==> config.mk <==
export PLATFORM = asap7
export DESIGN_NAME = text_lcd_ctrl
export DESIGN_NICKNAME = d
export VERILOG_FILES = /design/src/rtl/text_lcd_ctrl.sv
export SDC_FILE = /design/constraint.sdc
export NUM_CORES = 1
export LEC_CHECK = 0
export ABC_CLOCK_PERIOD_IN_PS = 2840
export BUFFER_PORTS_ARGS = -buffer_cell BUFx2_ASAP7_75t_R
export CAP_MARGIN = 20
export CORE_MARGIN = 1
export CORE_UTILIZATION = 45
export CORNER = WC
export DETAILED_ROUTE_END_ITERATION = 8
export PLACE_DENSITY = 0.61
export SLEW_MARGIN = 10
export SYNTH_ARGS = -nofsm -noshare
export SYNTH_HDL_FRONTEND = slang
export SYNTH_SLANG_ARGS = --single-unit
==> constraint.sdc <==
# times in ps, capacitances in fF
create_clock -name clk -period 2840 [get_ports clk]
set_clock_uncertainty 15 [all_clocks]
set_input_delay 284 -clock clk [delete_from_list [all_inputs] [get_ports clk]]
set_output_delay 284 -clock clk [all_outputs]
set_load 1 [all_outputs]
==> src/rtl/text_lcd_ctrl.sv <==
// HD44780-style character LCD controller: power-up init once, then continuous refresh
// of the panel from an internal character buffer written through a simple write port.
module text_lcd_ctrl #(
    parameter int COLS      = 16,
    parameter int LINES     = 2,
    parameter int AW        = 6,
    parameter int PWR_CYC   = 70,
    parameter int SETUP_CYC = 1,
    parameter int EHIGH_CYC = 2,
    parameter int CMD_CYC   = 30,
    parameter int CLR_CYC   = 200,
    parameter int CHAR_CYC  = 4,
    parameter int GAP_CYC   = 400
) (
    input  logic          clk,
    input  logic          resetn,
    input  logic          wr_en,
    input  logic [AW-1:0] wr_addr,
    input  logic [7:0]    wr_data,
    input  logic          cursor_on,
    input  logic          blink_on,
    output logic          lcd_e,
    output logic          lcd_rs,
    output logic          lcd_rw,
    output logic [7:0]    lcd_data,
    output logic          init_done,
    output logic          frame_pulse
);

    localparam int NCHAR = COLS * LINES;
    localparam logic [31:0] NCHAR_U = NCHAR;
    localparam int M1 = (PWR_CYC > CLR_CYC) ? PWR_CYC : CLR_CYC;
    localparam int M2 = (M1 > GAP_CYC) ? M1 : GAP_CYC;
    localparam int M3 = (M2 > CMD_CYC) ? M2 : CMD_CYC;
    localparam int M4 = (M3 > CHAR_CYC) ? M3 : CHAR_CYC;
    localparam int M5 = (M4 > SETUP_CYC) ? M4 : SETUP_CYC;
    localparam int MAXC = (M5 > EHIGH_CYC) ? M5 : EHIGH_CYC;
    localparam int CW = $clog2(MAXC + 1);
    localparam int COLW = (COLS > 1) ? $clog2(COLS) : 1;
    localparam int LINEW = (LINES > 1) ? $clog2(LINES) : 1;

    localparam logic [CW-1:0] PWR_L   = CW'(PWR_CYC - 1);
    localparam logic [CW-1:0] GAP_L   = CW'(GAP_CYC - 1);
    localparam logic [CW-1:0] SETUP_L = CW'(SETUP_CYC - 1);
    localparam logic [CW-1:0] EHI_L   = CW'(EHIGH_CYC - 1);
    localparam logic [CW-1:0] CMD_L   = CW'(CMD_CYC - 1);
    localparam logic [CW-1:0] CLR_L   = CW'(CLR_CYC - 1);
    localparam logic [CW-1:0] CHAR_L  = CW'(CHAR_CYC - 1);
    localparam logic [COLW-1:0]  COL_LAST  = COLW'(COLS - 1);
    localparam logic [LINEW-1:0] LINE_LAST = LINEW'(LINES - 1);

    typedef enum logic [2:0] {
        S_PWR, S_FSET, S_DISP, S_ENTRY, S_CLR, S_ADDR, S_CHAR, S_GAP
    } state_t;

    typedef enum logic [1:0] {PH_SETUP, PH_EHI, PH_WAIT} phase_t;

    state_t           state, state_n, go_st;
    phase_t           phase, phase_n;
    logic [CW-1:0]    cnt, cnt_n, wlim;
    logic [COLW-1:0]  col, col_n;
    logic [LINEW-1:0] line, line_n;
    logic             e_n, rs_n, init_n, fp_n, go;
    logic [7:0]       data_n, base_n, char_n;
    logic [AW-1:0]    rd_idx;
    logic [7:0]       char_mem [2**AW];

    assign lcd_rw = 1'b0;

    // Writes land on the same edge a CHAR transaction samples the buffer, so that read sees the old value.
    always_ff @(posedge clk or posedge resetn) begin
        if (resetn) begin
            for (int i = 0; i < 2**AW; i++) char_mem[i] <= 8'h20;
        end else if (wr_en && (32'(wr_addr) < NCHAR_U)) begin
            char_mem[wr_addr] <= wr_data;
        end
    end

    always_ff @(posedge clk or posedge resetn) begin
        if (resetn) begin
            state       <= S_PWR;
            phase       <= PH_SETUP;
            cnt         <= '0;
            col         <= '0;
            line        <= '0;
            lcd_e       <= 1'b0;
            lcd_rs      <= 1'b0;
            lcd_data    <= 8'h00;
            init_done   <= 1'b0;
            frame_pulse <= 1'b0;
        end else begin
            state       <= state_n;
            phase       <= phase_n;
            cnt         <= cnt_n;
            col         <= col_n;
            line        <= line_n;
            lcd_e       <= e_n;
            lcd_rs      <= rs_n;
            lcd_data    <= data_n;
            init_done   <= init_n;
            frame_pulse <= fp_n;
        end
    end

    always_comb begin
        state_n = state;
        phase_n = phase;
        cnt_n   = cnt + 1'b1;
        col_n   = col;
        line_n  = line;
        e_n     = lcd_e;
        rs_n    = lcd_rs;
        data_n  = lcd_data;
        init_n  = init_done;
        fp_n    = 1'b0;
        go      = 1'b0;
        go_st   = state;
        rd_idx  = '0;
        base_n  = 8'h00;
        char_n  = 8'h20;

        case (state)
            S_CLR:   wlim = CLR_L;
            S_CHAR:  wlim = CHAR_L;
            default: wlim = CMD_L;
        endcase

        case (state)
            S_PWR: begin
                if (cnt == PWR_L) begin
                    go    = 1'b1;
                    go_st = S_FSET;
                end
            end
            S_GAP: begin
                if (cnt == GAP_L) begin
                    go    = 1'b1;
                    go_st = S_ADDR;
                end
            end
            default: begin
                case (phase)
                    PH_SETUP: begin
                        if (cnt == SETUP_L) begin
                            phase_n = PH_EHI;
                            cnt_n   = '0;
                            e_n     = 1'b1;
                        end
                    end
                    PH_EHI: begin
                        if (cnt == EHI_L) begin
                            phase_n = PH_WAIT;
                            cnt_n   = '0;
                            e_n     = 1'b0;
                        end
                    end
                    default: begin
                        if (cnt == wlim) begin
                            go = 1'b1;
                            case (state)
                                S_FSET:  go_st = S_DISP;
                                S_DISP:  go_st = S_ENTRY;
                                S_ENTRY: go_st = S_CLR;
                                S_CLR: begin
                                    go_st  = S_ADDR;
                                    line_n = '0;
                                    col_n  = '0;
                                    init_n = 1'b1;
                                end
                                S_ADDR: begin
                                    go_st = S_CHAR;
                                    col_n = '0;
                                end
                                default: begin
                                    if (col == COL_LAST) begin
                                        col_n = '0;
                                        if (line == LINE_LAST) begin
                                            line_n = '0;
                                            go_st  = S_GAP;
                                        end else begin
                                            line_n = line + 1'b1;
                                            go_st  = S_ADDR;
                                        end
                                    end else begin
                                        col_n = col + 1'b1;
                                        go_st = S_CHAR;
                                    end
                                end
                            endcase
                        end
                    end
                endcase
            end
        endcase

        // Next transaction's rs/data are loaded on the same edge that enters its SETUP phase.
        if (go) begin
            state_n = go_st;
            phase_n = PH_SETUP;
            cnt_n   = '0;
            rd_idx  = AW'(32'(line_n) * 32'(COLS) + 32'(col_n));
            char_n  = char_mem[rd_idx];
            base_n  = 8'(32'(line_n[0]) * 32'h40 + 32'(line_n >> 1) * 32'(COLS));
            case (go_st)
                S_FSET:  begin rs_n = 1'b0; data_n = 8'h38; end
                S_DISP:  begin rs_n = 1'b0; data_n = 8'h0C | {6'b0, cursor_on, blink_on}; end
                S_ENTRY: begin rs_n = 1'b0; data_n = 8'h06; end
                S_CLR:   begin rs_n = 1'b0; data_n = 8'h01; end
                S_ADDR:  begin rs_n = 1'b0; data_n = 8'h80 | base_n; end
                S_CHAR:  begin rs_n = 1'b1; data_n = char_n; end
                S_GAP:   fp_n = 1'b1;
                default: ;
            endcase
        end
    end

endmodule

Word level (Yosys, flattened, before mapping)
Cells that the tools add are included.

cells by class
  $add $sub $neg = 4
  $lt $le $gt $ge = 4
  eq/ne operators = 25
  multiplexer cells = 48
  bitwise gates (word level) = 4
  reductions and logical operators = 20

operators by type and width
  operator                                                               number
  512-bit bitwise mux                                                    1
  8-bit binary-select mux with 6-bit select                              1
  8-bit demux with 6-bit select                                          1
  8-bit case mux with 6 select lines                                     1
  9-bit 2-to-1 mux                                                       4
  3-bit equality test, second input constant                             8
  8-bit 2-to-1 mux                                                       3
  9-bit case mux with 2 select lines                                     1
  4-bit 2-to-1 mux                                                       4
  8-bit case mux with 2 select lines                                     1
  3-bit 2-to-1 mux                                                       5
  3-bit case mux with 5 select lines                                     1
  7-bit greater-or-equal comparator, second input constant               2
  6-bit inverter with 7-bit output                                       2
  1-bit 2-to-1 mux                                                       13
  3-bit by 2-bit equality test with 1-bit output, second input constant  4
  4-bit AND reduction                                                    3
  2-bit 2-to-1 mux                                                       5
  9-bit by 1-bit adder with 9-bit output, second input constant          1
  9-bit by 1-bit equality test with 1-bit output, second input constant  1
  9-bit by 7-bit equality test with 1-bit output, second input constant  1
  9-bit equality test                                                    1
  9-bit equality test, second input constant                             1
  9-bit zero test                                                        1
  other kinds (27)                                                       39

storage, ports and cells
  bits in registers = 543
  input bits = 19

Longest topological paths before layout
Gate-level depths: netlist of run 1.

  depth after elaboration = 13
  mapped depth = 16
  gate-level depth less buffers = 12

Least setup slack after synthesis of run 1
Ideal clock, no wire load.

  path type = register to register
  from = register cnt[5]
  to = register lcd_data[7]
  library setup time = 39.3 ps
  arrival time = 711.5 ps
  required time = 2,785.7 ps
  setup slack = 2,074.2 ps
  stages on the path, launching flop included = 14
  cell sequence = DFFASRHQNx1 > INVx2 > OR4x1 > OR4x1 > OR3x1 > OA21x2 > BUFx6f > BUFx3 > BUFx2 > AND2x2 > OA33x2 > AND3x1 > OR5x1 > AOI22x1

between the ends
  cells in the longest elaborated chain, start to end = 10
  elaborated cells between the ends (all ways) = 33

ends and longest elaborated chain
  element                                                      line  source
  start, declared                                              60    logic [CW-1:0] cnt, cnt_n, wlim;
  start signal, assigned                                       94    cnt <= cnt_n;
  9-bit equality test                                          158   if (cnt == wlim) begin
  4-bit 2-to-1 mux / 1-bit 2-to-1 mux (equally long branches)  158
  4-bit 2-to-1 mux / 1-bit 2-to-1 mux (equally long branches)  142   case (phase)
  4-bit 2-to-1 mux / 1-bit 2-to-1 mux (equally long branches)  128   case (state)
  5-bit by 4-bit adder with 6-bit output                       201   rd_idx = AW'(32'(line_n) * 32'(COLS) + 32'(col_n));
  6-bit inverter with 7-bit output (implied by the code)       202   char_n = char_mem[rd_idx];
  8-bit binary-select mux with 6-bit select                    202
  8-bit 2-to-1 mux (implied by the code) (2 in a row)          202
  8-bit case mux with 6 select lines                           204   case (go_st)
  end signal, assigned                                         99    lcd_data <= data_n;
  end, declared                                                25    output logic [7:0] lcd_data,

Several ways; a longest one is shown, not always the timed one. The select of a mux whose other input is x is not followed.
A chain may end at the register's enable or synchronous reset.

Final worst setup path of run 1
  from = register state[1]
  to = register lcd_data[2]

between the ends
  cells in the longest elaborated chain, start to end = 12
  elaborated cells between the ends (all ways) = 45

ends and longest elaborated chain
  element                                                      line  source
  start, declared                                              58    state_t state, state_n, go_st;
  start signal, assigned                                       92    state <= state_n;
  3-bit equality test (tied with other cells)                  122   case (state)
  8-bit case mux with 2 select lines (tied with other cells)   122
  9-bit equality test (tied with other cells)                  158
  4-bit 2-to-1 mux / 1-bit 2-to-1 mux (equally long branches)  158
  4-bit 2-to-1 mux / 1-bit 2-to-1 mux (equally long branches)  142
  4-bit 2-to-1 mux / 1-bit 2-to-1 mux (equally long branches)  128
  5-bit by 4-bit adder with 6-bit output                       201
  6-bit inverter with 7-bit output (implied by the code)       202
  8-bit binary-select mux with 6-bit select                    202
  8-bit 2-to-1 mux (implied by the code) (2 in a row)          202
  8-bit case mux with 6 select lines                           204

Several ways; a longest one is shown, not always the timed one. The select of a mux whose other input is x is not followed.

==> results of run 1 <==
-- sequential cells by signal (all words and copies together) (netlist names) --
register / cells
char_mem: 256
frame_pulse: 1
phase: 2
line: 1
init_done: 1
col: 4
lcd_rs: 1
state: 3
cnt: 9
lcd_data: 8
lcd_e: 1
-- layout by cell type, fill, tap and decap left out, drive strengths merged, types with 6 or more instances in the layout --
cell type,count
NAND3,7
OR3,48
OA211,57
OA21,272
OA22,8
AO21,29
AND2,110
NOR2,16
OR2,20
OR5,11
AOI211,6
OR4,32
OAI22,31
AO221,18
AO211,16
AND4,6
DFFASRHQN,287
OA33,16
AOI21,15
AO32,10
AND3,35
TIEHI,287
INV,107
BUF,77
NAND2,311
OAI21,7
-- logic make-up (layout without fill, tap and decap cells) --
kind of cell | after synthesis | count (layout) | synth area share [%]
AO/OA/AOI/OAI | 502 | 502 | 24.79
XOR/XNOR | 5 | 5 | 0.3342
buffers and inverters | 249 | 184 | 6.800
flip-flops | 287 | 287 | 45.35
other | 2 | 288 | 0.03646
AND/OR/NAND/NOR | 601 | 601 | 22.69
-- area by class of cell --
cell class | instances | share of cell area, %
clock buffers | 25 | 2.604
flip-flops and latches | 287 | 42.33
tie cells | 288 | 4.901
clock inverters | 9 | 0.3290
multi-input cells | 1108 | 44.64
well taps | 170 | 1.929
inverters | 98 | 1.725
repair buffers | 52 | 1.543
-- power by group through the flow --
stage / Clock (mW) / Combinational [mW] / Sequential, mW
after global routing: 0.0791 / 0.0327 / 0.101
after floorplan: 0 / 0.0279 / 0.103
after detailed placement: 0 / 0.0308 / 0.102
after CTS: 0.0761 / 0.0309 / 0.100
final: 0.0754 / 0.0311 / 0.100
after global placement: 0 / 0.0305 / 0.102
-- cell usage after synthesis (all sizes together), types with 4 or more instances --
master,number
OA31,5
OA211,57
AOI211,6
NOR2,16
NAND2,311
OA22,8
AO32,10
INV,98
OA33,16
OR2,20
OR4,32
BUF,151
AND3,35
OR3,48
OAI21,7
AOI221,5
OR5,11
AOI21,15
AND2,110
AND4,6
AO221,18
AND5,4
OAI22,31
NAND3,7
AO21,29
AO211,16
DFFASRHQN,287
OA21,272
-- per-layer routing --
metal,global-route usage (%),vias up,share of wire [%],routed length [um]
M1,-,5787,-,-
M2,30.82,10020,39,2509
M3,22.83,1246,47,3009
M4,3.147,96,12,761
M5,1.687,2,2.0,129
M6,0,0,0,0
M7,0,-,0,0
-- per-stage QoR --
| step | cell area (um^2) | hold WS (ps) | setup WS, ps | std cells | utilization, % |
|---|---|---|---|---|---|
| 2_1_floorplan | 252.4 | 65.32 | 716.8 | 1932 | - |
| 3_3_place_gp | 249.5 | 72.41 | 1684 | 2003 | 47.14 |
| 3_5_place_dp | 249.5 | 71.80 | 1665 | 2003 | 47.14 |
| 4_1_cts | 257.0 | 73.19 | 1655 | 2037 | 48.57 |
| 5_1_grt | 257.0 | 75.94 | 1598 | 2037 | 48.57 |
| 6_report | 257.0 | 72.71 | 1628 | 2037 | 48.57 |
-- critical path, cell delays in order (launching register included) --
cell         delay (ps)
DFFASRHQNx1         140
INVx1                57
OR4x1                37
AO21x1               49
AO211x2             138
BUFx2               127
AOI21x1              30
BUFx2               110
INVx2               151
NAND2x1              85
OA33x2               81
NAND3x1              28
AND5x1               66
OA22x2               35
-- how the worst max path moves through the flow --
stage               startpoint       endpoint  slack (ps)
finish                state[1]    lcd_data[2]        1628
global route          state[1]    lcd_data[7]        1598
CTS                   state[1]    lcd_data[2]        1655
detailed placement    state[1]    lcd_data[7]        1665
global placement      state[1]    lcd_data[7]        1684
floorplan               resetn  char_mem[261]         717
==> results.toml, run 1 <==
[global_route]
grt.overflow.total = 0
grt_max_degree = 77
grt_pass1_vias = 14220
grt_pass1_wl_um = 9272
grt_usage_pct = 11.91

[route]
vias = 17150
avgRoutedWirePerCell_um = 3.146
routed_wl_um = 6409
initialDrtViolationCount = 519
first_pass_iters = 4
ant_nets = 0
vias_per_cell = 8.418
drc = 0

[placed_design]
routabilityCongestion = 0.6123
io_buffers = 30
hpwl_um = 4224

[power_and_ir_drop]
power_mw = 0.2070
combPwrFrac_pct = 15.0
internal_power_mw = 0.1480
power.switching_mw = 0.05611
swShare_pct = 27.11
pwr-share-clk_pct = 36.4
seqPwrFrac_pct = 48.5
ir_drop_uv = 390.6
power.density_nw_per_um2 = 805.3
leakagePower_nw = 2862

[die]
start_util_pct = 45.34
io_pins = 32
die_height_um = 25.09
die_w_um = 25.09
dieArea_um2 = 629.5
rows = 85
core_um2 = 529.2

[min_path]
whs_path_depth = 1
holdPathEnd = "lcd_e"
min_path_type = "reg2reg"
hp-start = "lcd_e"

[final_layout]
drive_gt1_share_pct = 32.51
num_antenna_cells = 0
fill_cells = 2694
seqCellArea_um2 = 108.8
nets = 1873
multiInputGateArea_um2 = 114.7
synthToLayoutAreaGrowth_pct = 7.122

[synth]
ys_top_cells_by_area = "DFFASRHQNx1 (45%), OA21x2 (12%), NAND2x1 (11%), AND2x2 (4.0%), BUFx2 (3.9%)"
synth_ff_type = "DFFASRHQNx1"
syn-instance-count = 1646
synth_top_area_share_pct = 45.35
synth_area_per_cell_um2 = 0.1458
seq_area_frac_synth_pct = 45.35
yosysTopAreaCell = "DFFASRHQNx1"
synth_area_um2 = 239.9
ys_types = 47
async_reset_ff_share_pct = 100.0
yosys_register_bits = 287
yosys_warnings = 1

[timing]
fin_crit_ps = 1212
hold_viol = 0
rsz0062_at_grt = "no"
drv_slew = 0
fin_crit_sh_pct = 42.68
tightest_slew_ps = 285.9
setup_viol = 0
fin_setup_tns_ps = 0
relSlewSlack_pct = 10.66
fmax_mhz = 825.1

[critical_path]
end_kind = "flop"
worstSetupPathType = "reg2reg"
crit_fanout = 34
rr_startpoint = "state[1]"
r2r-end = "lcd_data[2]"
critPathLaunchType = "flop"
crit_arrival_ps = 1290
r2r_cells = 13
cp.required_ps = 2918
reg2reg_slack_ps = 1628

[run_status]
status = "finished clean"

[run]
maxCapViolations = 0

[clock_tree]
cts_resized = 0
cts_made_buffers = 19
cts_buffer_depth = 3
cts_hold_buf = 0
clk_pin_slew_worst_paths_ps = 22
cts_tree = "done"
cts_setup_buffers = 0
worstSkewPairLatency_ps = 131
cts.sinks = 287
cts_root_buf = "BUFx8"
htree_levels = 1
Power figures use the tool's default switching activity.
==> inputs of run 2 (changes only) <==
ABC_AREA = 1   (was unset)
ABC_CLOCK_PERIOD_IN_PS = 1180   (was 2840)
clock period = 1180 ps   (was 2840 ps; I/O delays follow)
==> run 2 against run 1 <==
Critical path depth increased by 3; synthesized cell count is 7.7% higher; count of clock-buffer cells in the layout is 3 higher; die area is 2.3% higher; clock power rose by 130%; register-to-register slack got worse by 1400 ps; global-route usage shrank 1.6 points; power grew 130%; worst setup slack worse by 1400 ps; cell area grew 2.3%; non-clock buffer count is 3 higher; sequential cell count unchanged; critical path type unchanged.
==> results.toml, run 2 <==
[timing]
fin_crit_ps = 952.4
fin_setup_tns_ps = 0
tightest_slew_ps = 283.4
fin_crit_sh_pct = 80.72
drv_slew = 0
fmax_mhz = 1050
hold_viol = 0
rsz0062_at_grt = "no"
setup_viol = 0
relSlewSlack_pct = 11.44

[run_status]
status = "finished clean"

[global_route]
grt_pass1_wl_um = 8329
grt_usage_pct = 10.26
grt.overflow.total = 0
grt_pass1_vias = 14320
grt_max_degree = 64

[die]
start_util_pct = 45.41
core_um2 = 541.7
die_w_um = 25.38
die_height_um = 25.38
io_pins = 32
rows = 86
dieArea_um2 = 644.1

[final_layout]
largest_reg_flops = 256
drive_gt1_share_pct = 15.33
top_register = "char_mem"
num_antenna_cells = 0
fill_cells = 2894
final_cell_mix = "DFFASRHQNx1 (287), TIEHIx1 (287), NOR2x1 (281)"
reg_top3 = "char_mem: 256 flops, cnt: 9 flops, lcd_data: 8 flops"
fin_area_um2 = 262.8
nets = 2025
synthToLayoutAreaGrowth_pct = 6.852

[synth]
ys_types = 38
yosys-top-cells-count = "DFFASRHQNx1 (287), NOR2x1 (281), NAND2x1 (271)"
synth_area_um2 = 246.0
synth_top_area_share_pct = 44.23
yosysTopAreaCell = "DFFASRHQNx1"
async_reset_ff_share_pct = 100.0
synth_most_common_cell = "DFFASRHQNx1"
yosys_warnings = 1
yosys_register_bits = 287
syn-instance-count = 1773
synth_area_per_cell_um2 = 0.1387
ys_top_cells_by_area = "DFFASRHQNx1 (44%), NOR2x1 (10%), NAND2x1 (9.6%), OA21x2 (7.5%), OAI21x1 (7.2%)"
synth_ff_type = "DFFASRHQNx1"
seq_area_frac_synth_pct = 44.23

[power_and_ir_drop]
ir_drop_uv = 893.3
power_mw = 0.4708
leakagePower_nw = 2809
power.density_nw_per_um2 = 1791

[route]
vias_per_cell = 7.500
vias = 16410
avgRoutedWirePerCell_um = 2.511
first_pass_iters = 5
initialDrtViolationCount = 257
drc = 0
routed_wl_um = 5495
ant_nets = 0

[critical_path]
cp.required_ps = 1257
rr_startpoint = "state[0]"
cp-startpoint = "state[0]"
critPathLaunchType = "flop"
crit_arrival_ps = 1029
end_kind = "flop"
worstSetupPathType = "reg2reg"
crit_fanout = 24

[placed_design]
place_area_um2 = 255.6
hpwl_um = 3578
routabilityCongestion = 0.5762
io_buffers = 30

[clock_tree]
cts_tree = "done"
cts_setup_buffers = 0
cts_made_buffers = 19
cts_hold_buf = 0
cts_root_buf = "BUFx8"
htree_levels = 1
clk_pin_slew_worst_paths_ps = 23
cts_resized = 0
worstSkewPairLatency_ps = 128
cts_buffer_depth = 3
cts.sinks = 287

[min_path]
min_path_type = "in2async"

[run]
maxCapViolations = 0
==> run 2: cell count changes after synthesis, sizes merged, moves of 55 or more <==
| cell | delta |
|---|---|
| AO21 | +101 |
| NOR2 | +273 |
| AOI21 | +84 |
| OA21 | -92 |
| OAI21 | +145 |
| INV | +56 |
| OA211 | -55 |
| AND2 | -98 |
==> run 2: kinds of logic (layout without fill, tap and decap cells) <==
| family | after synthesis | after routing | synth area share, % |
|---|---|---|---|
| buffers and inverters | 283 | 240 | 7.884 |
| other | 2 | 288 | 0.03557 |
| AOI/OAI and AO/OA | 570 | 570 | 24.56 |
| DFF | 287 | 287 | 44.23 |
| xor gates and xnor gates | 6 | 6 | 0.3912 |
| and+or+nand+nor | 625 | 625 | 22.90 |
==> run 2: critical path: stages, from the launching register on <==
cell and delay, ps:
DFFASRHQNx1 146, NAND2x2 60, INVx3 23, NAND2x1 33
OAI21x1 21, NAND2x1 29, NOR2x2 36, AOI21x1 95
NOR2x2 136, BUFx5 106, NOR2x1 30, OAI21x1 19
AOI21x1 30, OAI21x1 30, AOI21x1 43, OAI21x1 23
AOI21x1 22
==> run 2: metrics by stage <==
stage	utilization, %	hold WS (ps)	worst slack (ps)	std cells
floorplan	-	83.86	132.6	2059
global placement	47.20	86.41	250.8	2157
detailed placement	47.20	86.35	239.1	2157
CTS	48.52	10.30	232.1	2188
global route	48.52	7.787	190.6	2188
finish	48.52	9.918	227.6	2188
==> run 2: area by class of cell <==
class	count	area, um^2	share of cell area (%)
tie cells	288	12.60	4.793
inverters	154	6.984	2.657
flip-flops and latches	287	108.8	41.40
well taps	172	5.016	1.908
multi-input cells	1201	117.7	44.79
repair buffers	55	4.549	1.731
clock inverters	3	0.2916	0.1110
clock buffers	28	6.882	2.618
==> run 2: path summary, 6_finish.rpt <==
kind | endpoint | slack (ps) | cells past startpoint
max | lcd_data[3] | 228 | 16
min | char_mem[259] | 10 | 2
max reg2reg | lcd_data[3] | 228 | 16
min reg2reg | lcd_e | 86 | 2
max in group asynchronous | char_mem[445] | 848 | 3
min in group clk | lcd_data[0] | 14 | 3
==> run 2: where the power goes <==
part	leakage, nW	switching [mW]	internal (mW)
registers	740	0.0133	0.207
logic	1920	0.0379	0.0332
clock network	150	0.0814	0.0953
total	2810	0.133	0.335
==> run 2: per-layer routing <==
layer,track usage (%),routed length (um)
M6,0,0
M4,1.933,472
M3,20.51,2640
M5,1.057,60
M7,0,0
M2,26.65,2321
==> inputs of run 3 (changes only) <==
ABC_CLOCK_PERIOD_IN_PS = 830   (was 1180)
PLACE_DENSITY = 0.63   (was 0.61)
clock period = 830 ps   (was 1180 ps; I/O delays follow)
==> run 3 against run 2 <==
Sequential power rose by 42%; sequential share of layout area shrank 0.37 points; largest cell class unchanged; via count increased by 0.91%; critical endpoint is now lcd_data[2]; non-clock buffer count rose by 21; hold slack got worse by 3.9 ps; global-route usage barely moved; wire length rose by 0.69%; utilization up 0.43 points.
==> results.toml, run 3 (synthesis results as in run 2) <==
[timing]
fin_setup_tns_ps = 0
fin_crit_ps = 785.5
finalWorstSetupSlack_ps = 44.52
relSlewSlack_pct = 15.56
fin_crit_sh_pct = 94.64
drv_slew = 0
fmax_mhz = 1273
tightest_slew_ps = 270.2
rsz0062_at_grt = "no"
hold_viol = 0
setup_viol = 0

[clock_tree]
cts_hold_buf = 3
cts_tree = "done"
cts_setup_buffers = 0
cts_made_buffers = 19
worstSkewPairLatency_ps = 128
cts.sinks = 287
cts_root_buf = "BUFx8"
htree_levels = 1
clk_pin_slew_worst_paths_ps = 25
cts_buffer_depth = 3
cts_resized = 0

[critical_path]
cp_num_buf_inv = 3
cp.required_ps = 905
cp_cell_sequence = "NAND2x2, INVx3, NAND2x1, OAI21x1, NOR2x2, NAND3x1, INVx2, AOI22x1, BUFx2, OAI21x1, AOI21x1, OAI21x1, AOI21x1, OAI21x1, AOI21x1"
crit_fanout = 19
cp_common_cell = "OAI21x1"
worstSetupPathType = "reg2reg"
crit_family = "compound AO/OA/AOI/OAI gates"
critPathLaunchType = "flop"
slowest_delay_ps = 143
reg2reg_slack_ps = 45
end_kind = "flop"
crit_slowest_cell = "DFFASRHQNx1"
crit_arrival_ps = 861

[route]
wl_m4_um = 476
wirelength_m2_um = 2165
drc = 0
first_pass_iters = 4
ant_nets = 0
routed_wl_um = 5533
avgRoutedWirePerCell_um = 2.504
initialDrtViolationCount = 359
vias_per_cell = 7.493
routed-wl-m3_um = 2771
vias = 16560

[placed_design]
post-place-cells = 2175
dpl_worst_slack_ps = 54.32
place_area_um2 = 257.5
io_buffers = 30
routabilityCongestion = 0.5737
hpwl_um = 3707

[die]
io_pins = 32
die_w_um = 25.38
die_height_um = 25.38
core_um2 = 541.7
rows = 86
start_util_pct = 45.41
dieArea_um2 = 644.1

[power_and_ir_drop]
leakagePower_nw = 2872
power.density_nw_per_um2 = 2526
ir_drop_uv = 1375

[global_route]
grt_pass1_vias = 14400
grt_usage_pct = 10.30
grt_pass1_wl_um = 8402
grt_max_degree = 63
grt.overflow.total = 0

[final_layout]
drive_gt1_share_pct = 16.24
nets = 2046
final_util_pct = 48.95
num_antenna_cells = 0
final_cell_mix = "DFFASRHQNx1 (287), TIEHIx1 (287), NOR2x1 (281)"
fin_area_um2 = 265.2
largest_reg_flops = 256
top_register = "char_mem"
finalNonFillerCells = 2210
reg_top3 = "char_mem: 256 flops, cnt: 9 flops, lcd_data: 8 flops"
synthToLayoutAreaGrowth_pct = 7.806

[run_status]
status = "finished clean"

[min_path]
min_path_type = "in2reg"

[run]
maxCapViolations = 0
==> run 3: area by class of cell <==
cell class              instances  area [um^2]
clock inverters                 4       0.5978
repair buffers                 76        6.546
flip-flops and latches        287        108.8
inverters                     154        7.057
fillers                      2845        276.5
multi-input cells            1201        117.7
clock buffers                  28        6.853
tie cells                     288        12.60
well taps                     172        5.016
==> run 3: routing by layer <==
metal | track usage, % | vias to the layer above | part of all wire, %
M1 | - | 5912 | -
M2 | 25.90 | 9663 | 39
M3 | 21.19 | 909 | 50
M4 | 1.380 | 73 | 8.6
M5 | 1.758 | 2 | 2.2
M6 | 0 | 0 | 0
M7 | 0 | - | 0
==> run 3: power breakdown <==
part	switching (mW)	internal [mW]
logic	0.0539	0.0474
registers	0.0195	0.294
clock network	0.116	0.136
total	0.190	0.477
==> run 3: worst paths after layout <==
path	start	to	cells past startpoint
setup reg to reg	state[0]	lcd_data[2]	15
max in group asynchronous	resetn	char_mem[389]	5
min in group asynchronous	resetn	char_mem[257]	4
hold / removal	wr_data[1]	char_mem[505]	2
hold reg to reg	lcd_e	lcd_e	2
setup / recovery	state[0]	lcd_data[2]	15
==> run 3: through the flow <==
stage          total power, mW  hold WS, ps
2_1_floorplan           0.4105        78.60
3_3_place_gp            0.4211        85.69
3_5_place_dp            0.4218        86.48
4_1_cts                 0.6724        4.808
5_1_grt                 0.6893        4.099
6_report                0.6698        6.026
==> run 3: worst register-to-register path: stages, from the launching register on <==
cell and delay [ps]:
DFFASRHQNx1 143, NAND2x2 42, INVx3 22, NAND2x1 26, OAI21x1 31, NOR2x2 35
NAND3x1 43, INVx2 32, AOI22x1 53, BUFx2 114, OAI21x1 51, AOI21x1 29
OAI21x1 31, AOI21x1 35, OAI21x1 23, AOI21x1 24
